File: config.mk
export PLATFORM = asap7
export DESIGN_NAME = io_read_return
export DESIGN_NICKNAME = d
export VERILOG_FILES = /design/src/rtl/io_read_return.sv
export SDC_FILE = /design/constraint.sdc
export NUM_CORES = 1
export LEC_CHECK = 0
export BUFFER_PORTS_ARGS = -buffer_cell BUFx2_ASAP7_75t_R
export CORE_ASPECT_RATIO = 2
export CORE_MARGIN = 0.5
export CORE_UTILIZATION = 48
export CORNER = TC
export CTS_CLUSTER_DIAMETER = 10
export DETAILED_ROUTE_END_ITERATION = 6
export GPL_TIMING_DRIVEN = 0
export PLACE_DENSITY = 0.92
export SLEW_MARGIN = 20
export SYNTH_ARGS = -nofsm -noshare
export SYNTH_HDL_FRONTEND = slang
export SYNTH_SLANG_ARGS = --single-unit
File: constraint.sdc
# times in ps, capacitances in fF
create_clock -name clk -period 255 [get_ports clk]
set_input_delay 25.5 -clock clk [delete_from_list [all_inputs] [get_ports clk]]
set_output_delay 25.5 -clock clk [all_outputs]
set_load 3 [all_outputs]
File: src/rtl/io_read_return.sv
`default_nettype none
// ============================================================================
// Module  : io_read_return
// Brief   : MEM-stage IO load sequencer: memory/register read return, stall,
//           sticky button status and display-select registers.
// Revision: 1.0 - initial release
// ============================================================================
module io_read_return #(
    parameter int DATA_W = 32,
    parameter int PIX_W  = 8,
    parameter int NBTN   = 4
) (
    input  logic              clk,
    input  logic              rst,
    input  logic              rd_req,
    input  logic              wr_req,
    input  logic [DATA_W-1:0] wdata,
    input  logic              mem_enb,
    input  logic              show_enb,
    input  logic              show_original_enb,
    input  logic              original_enb,
    input  logic              process_enb,
    input  logic              btn_rd,
    input  logic [DATA_W-1:0] mem_rdata,
    input  logic [PIX_W-1:0]  orig_rdata,
    input  logic [PIX_W-1:0]  proc_rdata,
    input  logic [NBTN-1:0]   btn_raw,
    output logic              stall,
    output logic              rd_valid,
    output logic [DATA_W-1:0] rdata,
    output logic              show_reg,
    output logic              show_original_reg
);

    typedef enum logic [1:0] {
        S_IDLE = 2'd0,
        S_WAIT = 2'd1,
        S_RESP = 2'd2
    } state_t;

    localparam logic [1:0] C_RGN_MEM  = 2'd0;
    localparam logic [1:0] C_RGN_ORIG = 2'd1;
    localparam logic [1:0] C_RGN_PROC = 2'd2;

    state_t              r_state;
    state_t              w_next_state;
    logic [1:0]          r_region;
    logic [DATA_W-1:0]   r_rdata;
    logic                r_show;
    logic                r_show_orig;
    logic [NBTN-1:0]     r_btn_sync1;
    logic [NBTN-1:0]     r_btn_sync2;
    logic [NBTN-1:0]     r_btn_sync3;
    logic [NBTN-1:0]     r_btn_sticky;

    logic                w_mem_sel;
    logic [1:0]          w_region_code;
    logic                w_rd_accept;
    logic                w_wr_accept;
    logic                w_btn_sel;
    logic [NBTN-1:0]     w_btn_edge;
    logic [NBTN-1:0]     w_btn_clr;
    logic [DATA_W-1:0]   w_reg_rdata;
    logic [DATA_W-1:0]   w_mem_rdata;
    logic                w_unused_wdata;

    assign w_unused_wdata = ^wdata[DATA_W-1:1];

    assign w_mem_sel     = mem_enb | original_enb | process_enb;
    assign w_region_code = original_enb ? C_RGN_ORIG :
                           process_enb  ? C_RGN_PROC : C_RGN_MEM;
    assign w_rd_accept   = (r_state == S_IDLE) && rd_req;
    assign w_wr_accept   = (r_state == S_IDLE) && wr_req && !rd_req;

    // Register-region priority: show, show_original, buttons, else unmapped.
    assign w_btn_sel = btn_rd && !show_enb && !show_original_enb;

    always_comb begin
        w_reg_rdata = '0;
        if (show_enb)
            w_reg_rdata = {{(DATA_W-1){1'b0}}, r_show};
        else if (show_original_enb)
            w_reg_rdata = {{(DATA_W-1){1'b0}}, r_show_orig};
        else if (btn_rd)
            w_reg_rdata = {{(DATA_W-NBTN){1'b0}}, r_btn_sticky};
    end

    always_comb begin
        w_mem_rdata = mem_rdata;
        case (r_region)
            C_RGN_ORIG: w_mem_rdata = {{(DATA_W-PIX_W){1'b0}}, orig_rdata};
            C_RGN_PROC: w_mem_rdata = {{(DATA_W-PIX_W){1'b0}}, proc_rdata};
            default:    w_mem_rdata = mem_rdata;
        endcase
    end

    assign w_btn_edge = r_btn_sync2 & ~r_btn_sync3;
    assign w_btn_clr  = {NBTN{w_rd_accept && !w_mem_sel && w_btn_sel}};

    // Next state and handshake outputs; both forced low while in reset.
    always_comb begin
        w_next_state = r_state;
        stall        = 1'b0;
        rd_valid     = 1'b0;
        case (r_state)
            S_IDLE: begin
                stall = rd_req;
                if (rd_req)
                    w_next_state = w_mem_sel ? S_WAIT : S_RESP;
            end
            S_WAIT: begin
                stall        = 1'b1;
                w_next_state = S_RESP;
            end
            S_RESP: begin
                rd_valid     = 1'b1;
                w_next_state = S_IDLE;
            end
            default: w_next_state = S_IDLE;
        endcase
        if (!rst) begin
            stall    = 1'b0;
            rd_valid = 1'b0;
        end
    end

    always_ff @(posedge clk) begin
        if (!rst) begin
            r_state      <= S_IDLE;
            r_region     <= C_RGN_MEM;
            r_rdata      <= '0;
            r_show       <= 1'b0;
            r_show_orig  <= 1'b0;
            r_btn_sync1  <= '0;
            r_btn_sync2  <= '0;
            r_btn_sync3  <= '0;
            r_btn_sticky <= '0;
        end else begin
            r_state      <= w_next_state;
            r_btn_sync1  <= btn_raw;
            r_btn_sync2  <= r_btn_sync1;
            r_btn_sync3  <= r_btn_sync2;
            // New edges override a simultaneous clear-on-read.
            r_btn_sticky <= (r_btn_sticky & ~w_btn_clr) | w_btn_edge;

            if (w_rd_accept) begin
                if (w_mem_sel)
                    r_region <= w_region_code;
                else
                    r_rdata <= w_reg_rdata;
            end
            if (r_state == S_WAIT)
                r_rdata <= w_mem_rdata;

            if (w_wr_accept && show_enb)
                r_show <= wdata[0];
            if (w_wr_accept && show_original_enb)
                r_show_orig <= wdata[0];
        end
    end

    assign rdata             = r_rdata;
    assign show_reg          = r_show;
    assign show_original_reg = r_show_orig;

endmodule
`default_nettype wire
### Word-level counts from Yosys, hierarchy flattened

Cells that the tools add are included.
W data, S select, Z words.

* output and inout port bits: 36
* register bits: 54

* reductions and logical operators: 17
* mux-type cells: 16
* equal/unequal tests: 6
* bitwise operators: 7

Operator list (number)
* $mux W32: 3
* $pmux W32 S2: 1
* $mux W4: 3
* $logic_and A1 B1 Y1: 9
* $and A4 B4 Y4: 2
* $mux W2: 4
* $not A4 Y4: 2
* $eq A2 B1 Y1 const B: 2
* $eq A2 B2 Y1 const B: 2
* $logic_not A1 Y1: 4
* $or A4 B4 Y4: 1
* $pmux W2 S2: 1
* $reduce_and A2 Y1: 2
* $mux W1: 3
* $logic_not A2 Y1: 1
* $ne A2 B1 Y1 const B: 1
* $ne A2 B2 Y1 const B: 1
* $or A1 B1 Y1: 2
* $pmux W1 S2: 1
* $reduce_bool A2 Y1: 1

### Logic depth before layout (Yosys ltp)

Gate-level depths: netlist (run 1).

* depth after elaboration: 8
* gate-level depth with buffers: 6
* gate-level depth less buffers: 4

### Worst setup path after synthesis (run 1)

Ideal clock, no wire load.

* path type: register -> register
* start point: register r_state[0]
* end point: register r_rdata[1] (netlist: rdata[1])
* data required time: 235.2 ps
* slack: 39.1 ps
* arrival time: 196.1 ps
* stages on the path, launching flop included: 6
* clock period less this slack: 215.9 ps
* cell sequence: DFFHQNx1 -> INVx2 -> AND2x2 -> BUFx2 -> OA21x2 -> OA31x2

* longest elaborated chain between the ends: 4
* elaborated cells between the ends (all ways): 7
* those cells by class: eq/ne (2); mux (1); reduce/logical (4)

Ends and longest elaborated chain
* start: declaration: RTL line 45 `state_t r_state;`
* start signal: assignment: RTL line 139 `r_state <= w_next_state;`
* $logic_not A2 Y1: RTL line 72 `assign w_rd_accept = (r_state == S_IDLE) && rd_req;`
* $logic_and A1 B1 Y1: RTL line 72
* $reduce_bool A2 Y1 (no source line)
* $reduce_and A2 Y1 (no source line)
* end signal: assignment: RTL line 150 `r_rdata <= w_reg_rdata;`
* end signal: assignment: RTL line 153 `r_rdata <= w_mem_rdata;`
* end: declaration: RTL line 48 `logic [DATA_W-1:0] r_rdata;`

Several ways; a longest one is shown, not always the timed one.
A chain may end at the register's enable or synchronous reset.

### Worst setup path in the final report (run 1)

* start point: register r_state[1]
* end point: output port stall

* longest elaborated chain between the ends: 3
* elaborated cells between the ends (all ways): 4
* those cells by class: eq/ne (1); mux (2); reduce/logical (1)

Ends and longest elaborated chain
* $eq A2 B1 Y1 or $logic_not A2 Y1 (tied branches): RTL line 105 `case (r_state)`
* $pmux W1 S2 (*): RTL line 105
* $mux W1 (*): RTL line 121 `if (!rst) begin`
* end: declaration: RTL line 28 `output logic stall,`

Every way passes the cells marked *; elsewhere a longest branch is shown, timed or not.

==> flow_summary.toml, run 1 <==
[run_status]
outcome = "completed"

[placed_design]
dpl-instance-area_um2 = 45.6
place_inst = 471
hpwlAfterDp_um = 543
globalplace.congestion = 0.568
buffer_ports.inserted = 98

[run]
maxCapViolCount = 0

[sta]
post-route-period-util = 0.971
worst-slew-pin-transition_ps = 119
fin_worst_skew_ps = 4.10
setup_repair_after_global_routing_missed_its_margin = "no"
setup_violations = 0
report.final.hold_viol_count = 0
final_max_tran_viols = 0
min_clock_period_post_route_ps = 248
slew-limit-headroom = 0.628
setup_tns_ps = 0
fmaxAchievable_mhz = 4040

[floorplan]
fp.dieH_um = 13.2
number_of_placement_rows = 45
floorplan.die_area_um2 = 94.0
floorplan.initialDensity = 0.488
design.core.area_um2 = 73.5
width_of_the_die_um = 7.11
pin_count = 130

[grt]
globalRoute.busiestLayer = "M3"
use_m4 = 0.0286
vias_in_the_first_global_route = 2743
global_route.overflow_total = 0
global_route_wire_length_before_repair_mm = 1.11
global_route.usage.total = 0.0921
maximum_number_of_pins_on_one_net_before_global_route_repair = 19
grt_use_m2 = 0.193
m3_grt_util = 0.193

[setup_path]
critical_path.reg2reg.endpoint = "rdata[29]"
critPathKind = "reg -> out"
rr_worst_depth = 7
cp.required_ps = 230
worst_ep_arrival_time_ps = 222
r2r_start = "r_state[1]"
r2r_setup_slack_ps = 9
endpoint_type_of_the_worst_setup_path = "output port"
crit_fanout = 7
critPathLaunchType = "flop"

[route]
drt_pre_antenna_iters = 4
vias_per_cell = 5.88
avgRoutedWirePerCell_um = 1.43
ant_nets = 0
drt_total_wl_um = 729
detailroute.wirelength.m4_um = 84
m2_length_um = 254
drcViolationCount = 0
dr.first_iter.drc_count = 53
dr_total_vias = 2994
wl_m3_um = 371

[clocking]
ctsLongestPathBuffers = 2
htree_num_levels = 2
cts-buffers-inserted = 5
tritoncts_num_sinks = 54
clock_latency_ps = 60
ctsRootBufferMaster = "BUFx4_ASAP7_75t_R"
cts_tree = "done"
clk_transition_reported_paths_ps = 32

[layout]
layout-drive-gt1-share = 0.516
mostFrequentLayoutCell = "BUFx2_ASAP7_75t_R"
layout-area-overhead-vs-synth_pct = 36.5
stdcell_area_um2 = 48.9
fillers = 329
most-common-layout-cells = "BUFx2_ASAP7_75t_R, INVx1_ASAP7_75t_R, DFFHQNx1_ASAP7_75t_R, AND2x2_ASAP7_75t_R, AO32x1_ASAP7_75t_R"
final_instance_count_excl_fillers = 509
flip_flop_count_of_the_largest_register_after_layout = 32
insertedDiodeCount = 0
nNetsFinal = 512

[yosys]
syn-num-nets = 377
ys_warn_count = 1
main_combinational_cell_family_by_area_after_synthesis = "compound AO/OA/AOI/OAI gates"
synth_area_um2 = 35.8
yosys_register_bits = 54
post_synth_num_cell_types = 26
postSynthAreaPerCell_um2 = 0.127
synthesized_area_fraction_occupied_by_ao_oa_aoi_and_oai_cells = 0.226
syn_inst = 283
synth_xor_area_frac = 0.00488
fraction_of_the_mapped_netlist_area_in_adder_cells = 0
simple_gate_share_of_the_synthesized_area = 0.207
synth_sequential_area_ratio = 0.439

[power_and_ir_drop]
vdd_ir_max_mv = 2.84
cellLeakagePower_nw = 44.3
power_density_nw_per_um2 = 10600

[hold_path]
worst_hold_path.num_cells = 3
hp-start = "mem_rdata[14]"
holdCritPathClass = "in -> reg"
whs_endpoint = "rdata[14]"
-- per-stage QoR --
stage,hold slack (ps),util,power (mW),setup slack [ps]
after floorplan,31.5,-,0.357,39.1
after global placement,48.0,0.621,0.391,21.5
after detailed placement,48.3,0.621,0.393,20.8
after CTS,0.127,0.644,0.514,2.50
after global routing,0.100,0.666,0.533,2.34
final,0.466,0.666,0.519,7.38
-- routing by layer --
layer / part of all wire / vias to the layer above
M1: - / 1215
M2: 0.35 / 1529
M3: 0.51 / 208
M4: 0.12 / 38
M5: 0.025 / 4
M6: 0 / 0
M7: 0 / -
-- critical path: stages, from the launching register on --
cell                  delay (ps)
DFFHQNx1_ASAP7_75t_R          58
BUFx6f_ASAP7_75t_R            24
OA211x2_ASAP7_75t_R           37
BUFx2_ASAP7_75t_R             22
BUFx3_ASAP7_75t_R             21
-- area by class of cell --
| type | instances | area [µm²] | area share |
|---|---|---|---|
| Sequential cell | 54 | 15.7 | 0.322 |
| Tap cell | 90 | 2.62 | 0.0536 |
| Buffer | 18 | 1.72 | 0.0352 |
| Multi-Input combinational cell | 150 | 15.7 | 0.320 |
| Clock inverter | 3 | 0.496 | 0.0101 |
| Inverter | 61 | 2.70 | 0.0551 |
| Timing Repair Buffer | 128 | 9.46 | 0.193 |
| Clock buffer | 5 | 0.510 | 0.0104 |
-- cell usage after synthesis --
cell / number / area, µm²
AO21x1_ASAP7_75t_R: 5 / 0.437
NOR2x1_ASAP7_75t_R: 5 / 0.437
AOI21x1_ASAP7_75t_R: 5 / 0.583
AND5x1_ASAP7_75t_R: 1 / 0.117
INVx2_ASAP7_75t_R: 2 / 0.117
BUFx2_ASAP7_75t_R: 10 / 0.729
AND2x2_ASAP7_75t_R: 34 / 2.97
BUFx6f_ASAP7_75t_R: 5 / 0.729
INVx1_ASAP7_75t_R: 59 / 2.58
NOR3x1_ASAP7_75t_R: 1 / 0.160
OA211x2_ASAP7_75t_R: 12 / 1.40
OA31x2_ASAP7_75t_R: 3 / 0.656
BUFx3_ASAP7_75t_R: 3 / 0.262
OR3x1_ASAP7_75t_R: 6 / 0.525
AND4x2_ASAP7_75t_R: 1 / 0.117
AO22x1_ASAP7_75t_R: 1 / 0.131
OA21x2_ASAP7_75t_R: 7 / 0.714
AOI22x1_ASAP7_75t_R: 1 / 0.146
NAND2x1_ASAP7_75t_R: 18 / 1.57
AND2x4_ASAP7_75t_R: 3 / 0.437
AND3x1_ASAP7_75t_R: 11 / 0.962
OR4x1_ASAP7_75t_R: 1 / 0.102
AO32x1_ASAP7_75t_R: 33 / 3.85
XNOR2x1_ASAP7_75t_R: 1 / 0.175
DFFHQNx1_ASAP7_75t_R: 54 / 15.7
AOI211x1_ASAP7_75t_R: 1 / 0.175
-- where the power goes --
group          internal, mW  switching, mW  total (mW)
clock                0.0431         0.0846       0.128
sequential            0.266        0.00394       0.270
combinational        0.0627         0.0587       0.121
total                 0.371          0.147       0.519
-- how the worst max path moves through the flow --
stage | slack [ps] | end | cells after the start | startpoint
2_1_floorplan | 39 | rdata[1] | 5 | r_state[0]
3_3_place_gp | 22 | rdata[3] | 5 | r_state[0]
3_5_place_dp | 21 | rdata[3] | 5 | r_state[0]
4_1_cts | 3 | stall | 4 | r_state[1]
5_1_grt | 2 | stall | 4 | r_state[1]
6_report | 7 | stall | 4 | r_state[1]
-- cells by family after synthesis --
| group | after synthesis |
|---|---|
| flops | 54 |
| compound gates | 68 |
| buf+inv | 79 |
| xor+xnor | 1 |
| simple gates | 81 |
-- what timing repair did --
action                     in CTS  in global routing
pin swaps                       0                  0
setup endpoints to repair       1                  1
setup buffers                   1                  3
hold buffers                    9                 17
gates resized for setup         0                  1
hold endpoints to repair        6                 17
No activity file was read; power rests on OpenSTA's default activity.
==> run 2: changes to the inputs <==
--- a/config.mk
+++ b/config.mk
@@ -5,15 +5,16 @@
 export SDC_FILE = /design/constraint.sdc
 export NUM_CORES = 1
 export LEC_CHECK = 0
+export ABC_AREA = 1
 export BUFFER_PORTS_ARGS = -buffer_cell BUFx2_ASAP7_75t_R
 export CORE_ASPECT_RATIO = 2
 export CORE_MARGIN = 0.5
-export CORE_UTILIZATION = 48
+export CORE_UTILIZATION = 49
 export CORNER = TC
 export CTS_CLUSTER_DIAMETER = 10
 export DETAILED_ROUTE_END_ITERATION = 6
 export GPL_TIMING_DRIVEN = 0
-export PLACE_DENSITY = 0.92
+export PLACE_DENSITY = 0.93
 export SLEW_MARGIN = 20
 export SYNTH_ARGS = -nofsm -noshare
 export SYNTH_HDL_FRONTEND = slang
==> constraint.sdc (replaced) <==
# times in ps, capacitances in fF
create_clock -name clk -period 255 [get_ports clk]
set_input_delay 25.5 -clock clk [delete_from_list [all_inputs] [get_ports clk]]
set_output_delay 25.5 -clock clk [all_outputs]
set_load 5 [all_outputs]
==> flow_summary.toml, run 2 <==
[layout]
multiInputGateArea_um2 = 18.1
layout-drive-gt1-share = 0.503
layout.area.seq_um2 = 15.8
nNetsFinal = 554
mostFrequentLayoutCell = "BUFx2_ASAP7_75t_R"
layout-area-overhead-vs-synth_pct = 38.1
most-common-layout-cells = "BUFx2_ASAP7_75t_R, INVx1_ASAP7_75t_R, DFFHQNx1_ASAP7_75t_R, AND3x1_ASAP7_75t_R, OA21x2_ASAP7_75t_R"
insertedDiodeCount = 0
fillers = 362
flip_flop_count_of_the_largest_register_after_layout = 32

[clocking]
htree_num_levels = 2
ctsLongestPathBuffers = 2
cts_tree = "done"
cts-buffers-inserted = 5
tritoncts_num_sinks = 54
ctsRootBufferMaster = "BUFx4_ASAP7_75t_R"
clk_transition_reported_paths_ps = 31
clock_latency_ps = 59

[power_and_ir_drop]
vdd_ir_max_mv = 3.65
power_density_nw_per_um2 = 10400
cellLeakagePower_nw = 49.6
p_switching_mw = 0.164
part_of_the_power_in_registers = 0.499
internal_power_mw = 0.379
power_switching_share = 0.302
combinationalPowerShare = 0.259
clkPwrFrac = 0.242

[sta]
fin_worst_skew_ps = 4.12
setup_repair_after_global_routing_missed_its_margin = "yes"
post-route-period-util = 1.00
hold_ws_ps = 1.64
setup_violations = 1
setup_tns_ps = -1.25
min_clock_period_post_route_ps = 256
slew-limit-headroom = 0.800
report.final.hold_viol_count = 0
final_critical_path_setup_slack_ps = -1.25
worst-slew-pin-transition_ps = 63.9
final_max_tran_viols = 0
fmaxAchievable_mhz = 3900

[run_status]
failing_checks = "negative setup slack"
outcome = "finished with violations"

[setup_path]
crit_chain = "BUFx3, NAND2x2, NOR2x2, OA21x2, BUFx6f"
crit_fanout = 4
worst_ep_arrival_time_ps = 231
kind_of_cell_adding_the_most_delay_to_the_critical_path = "flip-flops"
cpMaxStageDelayCell = "DFFHQNx1_ASAP7_75t_R"
worstPathBufferInverterCount = 2
critPathLaunchType = "flop"
endpoint_type_of_the_worst_setup_path = "output port"
timing.critical_path.slowest_cell_delay_ps = 62
cp.required_ps = 230
critPathKind = "reg -> out"

[route]
drt_total_wl_um = 833
drcViolationCount = 0
avgRoutedWirePerCell_um = 1.51
dr.first_iter.drc_count = 17
dr_total_vias = 3005
ant_nets = 0
drt_pre_antenna_iters = 3
vias_per_cell = 5.45

[yosys]
postSynthAreaPerCell_um2 = 0.123
async_flop_share = 0
synth.most_common_cell = "INVx1_ASAP7_75t_R"
ys_warn_count = 1
synth_sequential_area_ratio = 0.415
yosysTopAreaCellShare = 0.415
yosys_register_bits = 54
syn-num-nets = 401
yosys_most_used_dff = "DFFHQNx1_ASAP7_75t_R"
synth_top_cells_by_count = "INVx1_ASAP7_75t_R, DFFHQNx1_ASAP7_75t_R, AND3x1_ASAP7_75t_R, OA21x2_ASAP7_75t_R, AND2x2_ASAP7_75t_R"
syn_inst = 307
post_synth_num_cell_types = 25
synth.top_cells.by_area = "DFFHQNx1_ASAP7_75t_R, AND3x1_ASAP7_75t_R, OA21x2_ASAP7_75t_R"
synth_largest_area_cell = "DFFHQNx1_ASAP7_75t_R"
synth_area_um2 = 37.9

[grt]
vias_in_the_first_global_route = 3297
global_route.overflow_total = 0
maximum_number_of_pins_on_one_net_before_global_route_repair = 18
global_route.usage.total = 0.112
global_route_wire_length_before_repair_mm = 1.35

[placed_design]
hpwlAfterDp_um = 594
globalplace.congestion = 0.521
setup_ws_pre_cts_ps = -15.2
buffer_ports.inserted = 97

[floorplan]
number_of_placement_rows = 45
pin_count = 130
floorplan.initialDensity = 0.507
width_of_the_die_um = 7.22
fp.dieH_um = 13.4
design.core.area_um2 = 74.8
floorplan.die_area_um2 = 97.0

[hold_path]
holdCritPathClass = "in -> reg"

[run]
maxCapViolCount = 0
## run 2: cell count changes after synthesis, moves of 3 or more
cell	change
OAI22x1_ASAP7_75t_R	+7
OR3x1_ASAP7_75t_R	-5
NAND3x1_ASAP7_75t_R	+3
NOR2x1_ASAP7_75t_R	+9
OAI21x1_ASAP7_75t_R	+14
AND2x4_ASAP7_75t_R	+4
OA21x2_ASAP7_75t_R	+19
AND3x1_ASAP7_75t_R	+23
AO32x1_ASAP7_75t_R	-33
AOI21x1_ASAP7_75t_R	+10
AND2x2_ASAP7_75t_R	-12
OA31x2_ASAP7_75t_R	-3
OA211x2_ASAP7_75t_R	-12
## run 2: power groups by stage
stage	clock network (mW)	registers [mW]	logic (mW)
2_1_floorplan	0	0.282	0.0875
3_3_place_gp	0	0.282	0.121
3_5_place_dp	0	0.282	0.122
4_1_cts	0.134	0.271	0.138
5_1_grt	0.139	0.272	0.146
6_report	0.132	0.271	0.141
## run 2: metrics by stage
stage               total power, mW  cell area, µm²  instances  utilization
finish                        0.544            52.4        551        0.700
global placement              0.403            47.6        494        0.636
floorplan                     0.369            37.9        307            -
detailed placement            0.405            47.6        494        0.636
global route                  0.557            52.4        551        0.700
CTS                           0.543            52.1        548        0.696
## run 2: path summary, 6_finish.rpt
| kind | startpoint | endpoint | slack, ps | cells past startpoint |
|---|---|---|---|---|
| setup / recovery | r_state[1] | stall | -1 | 5 |
| hold / removal | mem_rdata[4] | rdata[4] | 2 | 4 |
| hold reg to reg | r_btn_sync1[1] | r_btn_sync2[1] | 49 | 1 |
| setup reg to reg | r_state[0] | rdata[24] | 4 | 6 |
## run 2: cells by family after synthesis
logic type | Yosys count | share of synthesized area
buf+inv | 76 | 0.107
compound gates | 68 | 0.200
simple gates | 108 | 0.273
flops | 54 | 0.415
xor+xnor | 1 | 0.00423
## run 2: timing repair
action	in CTS	in global routing
resized for setup	7	3
setup buffers	8	2
gates cloned	0	0
endpoints found under the setup margin	28	22
pin swaps	3	0
hold buffers	38	1
endpoints found under the hold margin	36	1
## run 2: worst register-to-register path, stage by stage (launching register included)
cell	delay [ps]
DFFHQNx2_ASAP7_75t_R	79
NOR2x2_ASAP7_75t_R	23
BUFx3_ASAP7_75t_R	25
BUFx3_ASAP7_75t_R	26
BUFx2_ASAP7_75t_R	36
AND3x1_ASAP7_75t_R	31
OA21x2_ASAP7_75t_R	22
## run 2: final cells by class
cell class,count,share of cell area
Clock inverter,2,0.00390
Timing Repair Buffer,146,0.207
Tap cell,90,0.0501
Sequential cell,54,0.301
Clock buffer,6,0.0120
Inverter,60,0.0504
Buffer,16,0.0292
Multi-Input combinational cell,177,0.346
## run 2: layer usage
| metal | vias to the layer above | wire, µm | GRT usage |
|---|---|---|---|
| M7 | - | 0 | 0 |
| M6 | 0 | 0 | 0 |
| M5 | 0 | 44 | 0.0463 |
| M4 | 54 | 43 | 0.0178 |
| M3 | 153 | 494 | 0.281 |
| M2 | 1528 | 251 | 0.183 |
| M1 | 1270 | - | - |
==> run 3: changes to the inputs <==
--- a/config.mk
+++ b/config.mk
@@ -9,12 +9,12 @@
 export BUFFER_PORTS_ARGS = -buffer_cell BUFx2_ASAP7_75t_R
 export CORE_ASPECT_RATIO = 2
 export CORE_MARGIN = 0.5
-export CORE_UTILIZATION = 49
+export CORE_UTILIZATION = 53
 export CORNER = TC
 export CTS_CLUSTER_DIAMETER = 10
 export DETAILED_ROUTE_END_ITERATION = 6
 export GPL_TIMING_DRIVEN = 0
-export PLACE_DENSITY = 0.93
+export PLACE_DENSITY = 0.95
 export SLEW_MARGIN = 20
 export SYNTH_ARGS = -nofsm -noshare
 export SYNTH_HDL_FRONTEND = slang
==> constraint.sdc (replaced) <==
# times in ps, capacitances in fF
create_clock -name clk -period 330 [get_ports clk]
set_input_delay 33 -clock clk [delete_from_list [all_inputs] [get_ports clk]]
set_output_delay 33 -clock clk [all_outputs]
set_load 5 [all_outputs]
==> flow_summary.toml, run 3 (same netlist as run 2, synthesis figures left out) <==
[sta]
fin_worst_skew_ps = 3.63
setup_violations = 0
slew-limit-headroom = 0.675
worst-slew-pin-transition_ps = 104
fmaxAchievable_mhz = 3330
setup_tns_ps = 0
final_critical_path_setup_slack_ps = 29.5
final_max_tran_viols = 0
min_clock_period_post_route_ps = 301
report.final.hold_viol_count = 0
post-route-period-util = 0.911
setup_repair_after_global_routing_missed_its_margin = "no"

[floorplan]
floorplan.initialDensity = 0.537
width_of_the_die_um = 6.98
number_of_placement_rows = 44
design.core.area_um2 = 70.6
pin_count = 130
floorplan.die_area_um2 = 90.5
fp.dieH_um = 13.0

[route]
drcViolationCount = 0
drt_total_wl_um = 676
drt_pre_antenna_iters = 2
dr.first_iter.drc_count = 28
vias_per_cell = 5.41
avgRoutedWirePerCell_um = 1.35
dr_total_vias = 2714
ant_nets = 0

[setup_path]
critical_path.reg2reg.endpoint = "rdata[25]"
crit_start = "r_state[0]"
r2r_start = "r_state[0]"
rr_worst_depth = 5
critPathLaunchType = "flop"
crit_path_end = "stall"
timing.critical_path.slowest_cell_delay_ps = 78
crit_chain = "NOR2x2, OA21x2, BUFx2"
worst_ep_arrival_time_ps = 268
cpMaxStageDelayCell = "DFFHQNx1_ASAP7_75t_R"
number_of_cells_on_the_critical_path = 3
endpoint_type_of_the_worst_setup_path = "output port"
cp.required_ps = 297
critPathKind = "reg -> out"
worstPathBufferInverterCount = 1
crit_fanout = 19
r2r_setup_slack_ps = 30
kind_of_cell_adding_the_most_delay_to_the_critical_path = "flip-flops"

[placed_design]
globalplace.congestion = 0.516
place_inst = 492
setup_ws_pre_cts_ps = 62.0
hpwlAfterDp_um = 535
buffer_ports.inserted = 97

[clocking]
tritoncts_num_sinks = 54
post_cts_repair_resize_count = 0
clock_latency_ps = 59
ctsRootBufferMaster = "BUFx4_ASAP7_75t_R"
cts_tree = "done"
clk_transition_reported_paths_ps = 26
ctsLongestPathBuffers = 2
cts_setup_buffers = 0
cts-buffers-inserted = 5
htree_num_levels = 2

[grt]
vias_in_the_first_global_route = 2770
global_route_wire_length_before_repair_mm = 1.14
maximum_number_of_pins_on_one_net_before_global_route_repair = 15
global_route.overflow_total = 0
global_route.usage.total = 0.0997

[run]
maxCapViolCount = 0

[layout]
final_instance_count_excl_fillers = 502
layout-area-overhead-vs-synth_pct = 27.7
most-common-layout-cells = "BUFx2_ASAP7_75t_R, INVx1_ASAP7_75t_R, DFFHQNx1_ASAP7_75t_R, AND3x1_ASAP7_75t_R, OA21x2_ASAP7_75t_R"
flip_flop_count_of_the_largest_register_after_layout = 32
insertedDiodeCount = 0
layout-drive-gt1-share = 0.444
mostFrequentLayoutCell = "BUFx2_ASAP7_75t_R"
nNetsFinal = 508

[hold_path]
worst_hold_path.num_cells = 3
holdCritPathClass = "in -> reg"

[power_and_ir_drop]
power_density_nw_per_um2 = 8130
cellLeakagePower_nw = 44.8
vdd_ir_max_mv = 2.85

[run_status]
outcome = "completed"
==> run 3: changes by cell type in the layout (fill, tap and decap cells not counted) <==
| cell | previous run | this run |
|---|---|---|
| DFFHQNx1_ASAP7_75t_R | 53 | 54 |
| BUFx3_ASAP7_75t_R | 15 | 2 |
| BUFx4f_ASAP7_75t_R | 1 | 0 |
| INVx5_ASAP7_75t_R | 2 | 0 |
| BUFx2_ASAP7_75t_R | 142 | 113 |
| BUFx6f_ASAP7_75t_R | 5 | 3 |
| DFFHQNx2_ASAP7_75t_R | 1 | 0 |
==> run 3: report_power, final <==
part	switching (mW)	total, mW	internal [mW]
Combinational	0.0527	0.0943	0.0415
Clock	0.0558	0.0895	0.0337
Sequential	0.00455	0.210	0.205
==> run 3: layer usage <==
metal	share of wire	wire [µm]	GRT usage	vias up
M4	0.081	55	0.0336	45
M1	-	-	-	1177
M5	0.044	30	0.0384	0
M6	0	0	0	0
M2	0.38	258	0.203	1338
M7	0	0	0	-
M3	0.49	332	0.210	154
==> run 3: worst min-delay path by stage <==
stage | startpoint | endpoint | slack [ps]
after floorplan | btn_raw[0] | r_btn_sync1[0] | 39
after global placement | r_btn_sync1[0] | r_btn_sync2[0] | 49
after detailed placement | r_btn_sync1[0] | r_btn_sync2[0] | 49
after CTS | original_enb | r_region[0] | 0.5
after global routing | original_enb | r_region[0] | 0.3
final | original_enb | r_region[0] | 2
==> run 3: final cells by class <==
type,count,area (µm²)
Fill cell,374,22.1
Sequential cell,54,15.7
Inverter,60,2.64
Clock buffer,7,0.656
Buffer,15,1.34
Tap cell,88,2.57
Multi-Input combinational cell,177,18.1
Timing Repair Buffer,101,7.36
==> run 3: repair_timing <==
item | CTS | global route
hold buffers | 4 | 0
setup endpoints to repair | 0 | 1
hold endpoints to repair | 4 | 0
==> run 3: stage by stage <==
step	cell area [µm²]	hold WS, ps	util	total power, mW
2_1_floorplan	37.9	39.0	-	0.285
3_3_place_gp	47.5	48.9	0.674	0.311
3_5_place_dp	47.5	49.2	0.674	0.312
4_1_cts	48.5	0.509	0.687	0.396
5_1_grt	48.4	0.252	0.686	0.406
6_report	48.4	1.87	0.686	0.394
==> run 3: worst register-to-register path: stages (launching register included) <==
cell and delay [ps]:
DFFHQNx1_ASAP7_75t_R 78, NOR2x2_ASAP7_75t_R 57, AOI21x1_ASAP7_75t_R 72, BUFx6f_ASAP7_75t_R 42
AND2x4_ASAP7_75t_R 22, OA21x2_ASAP7_75t_R 20
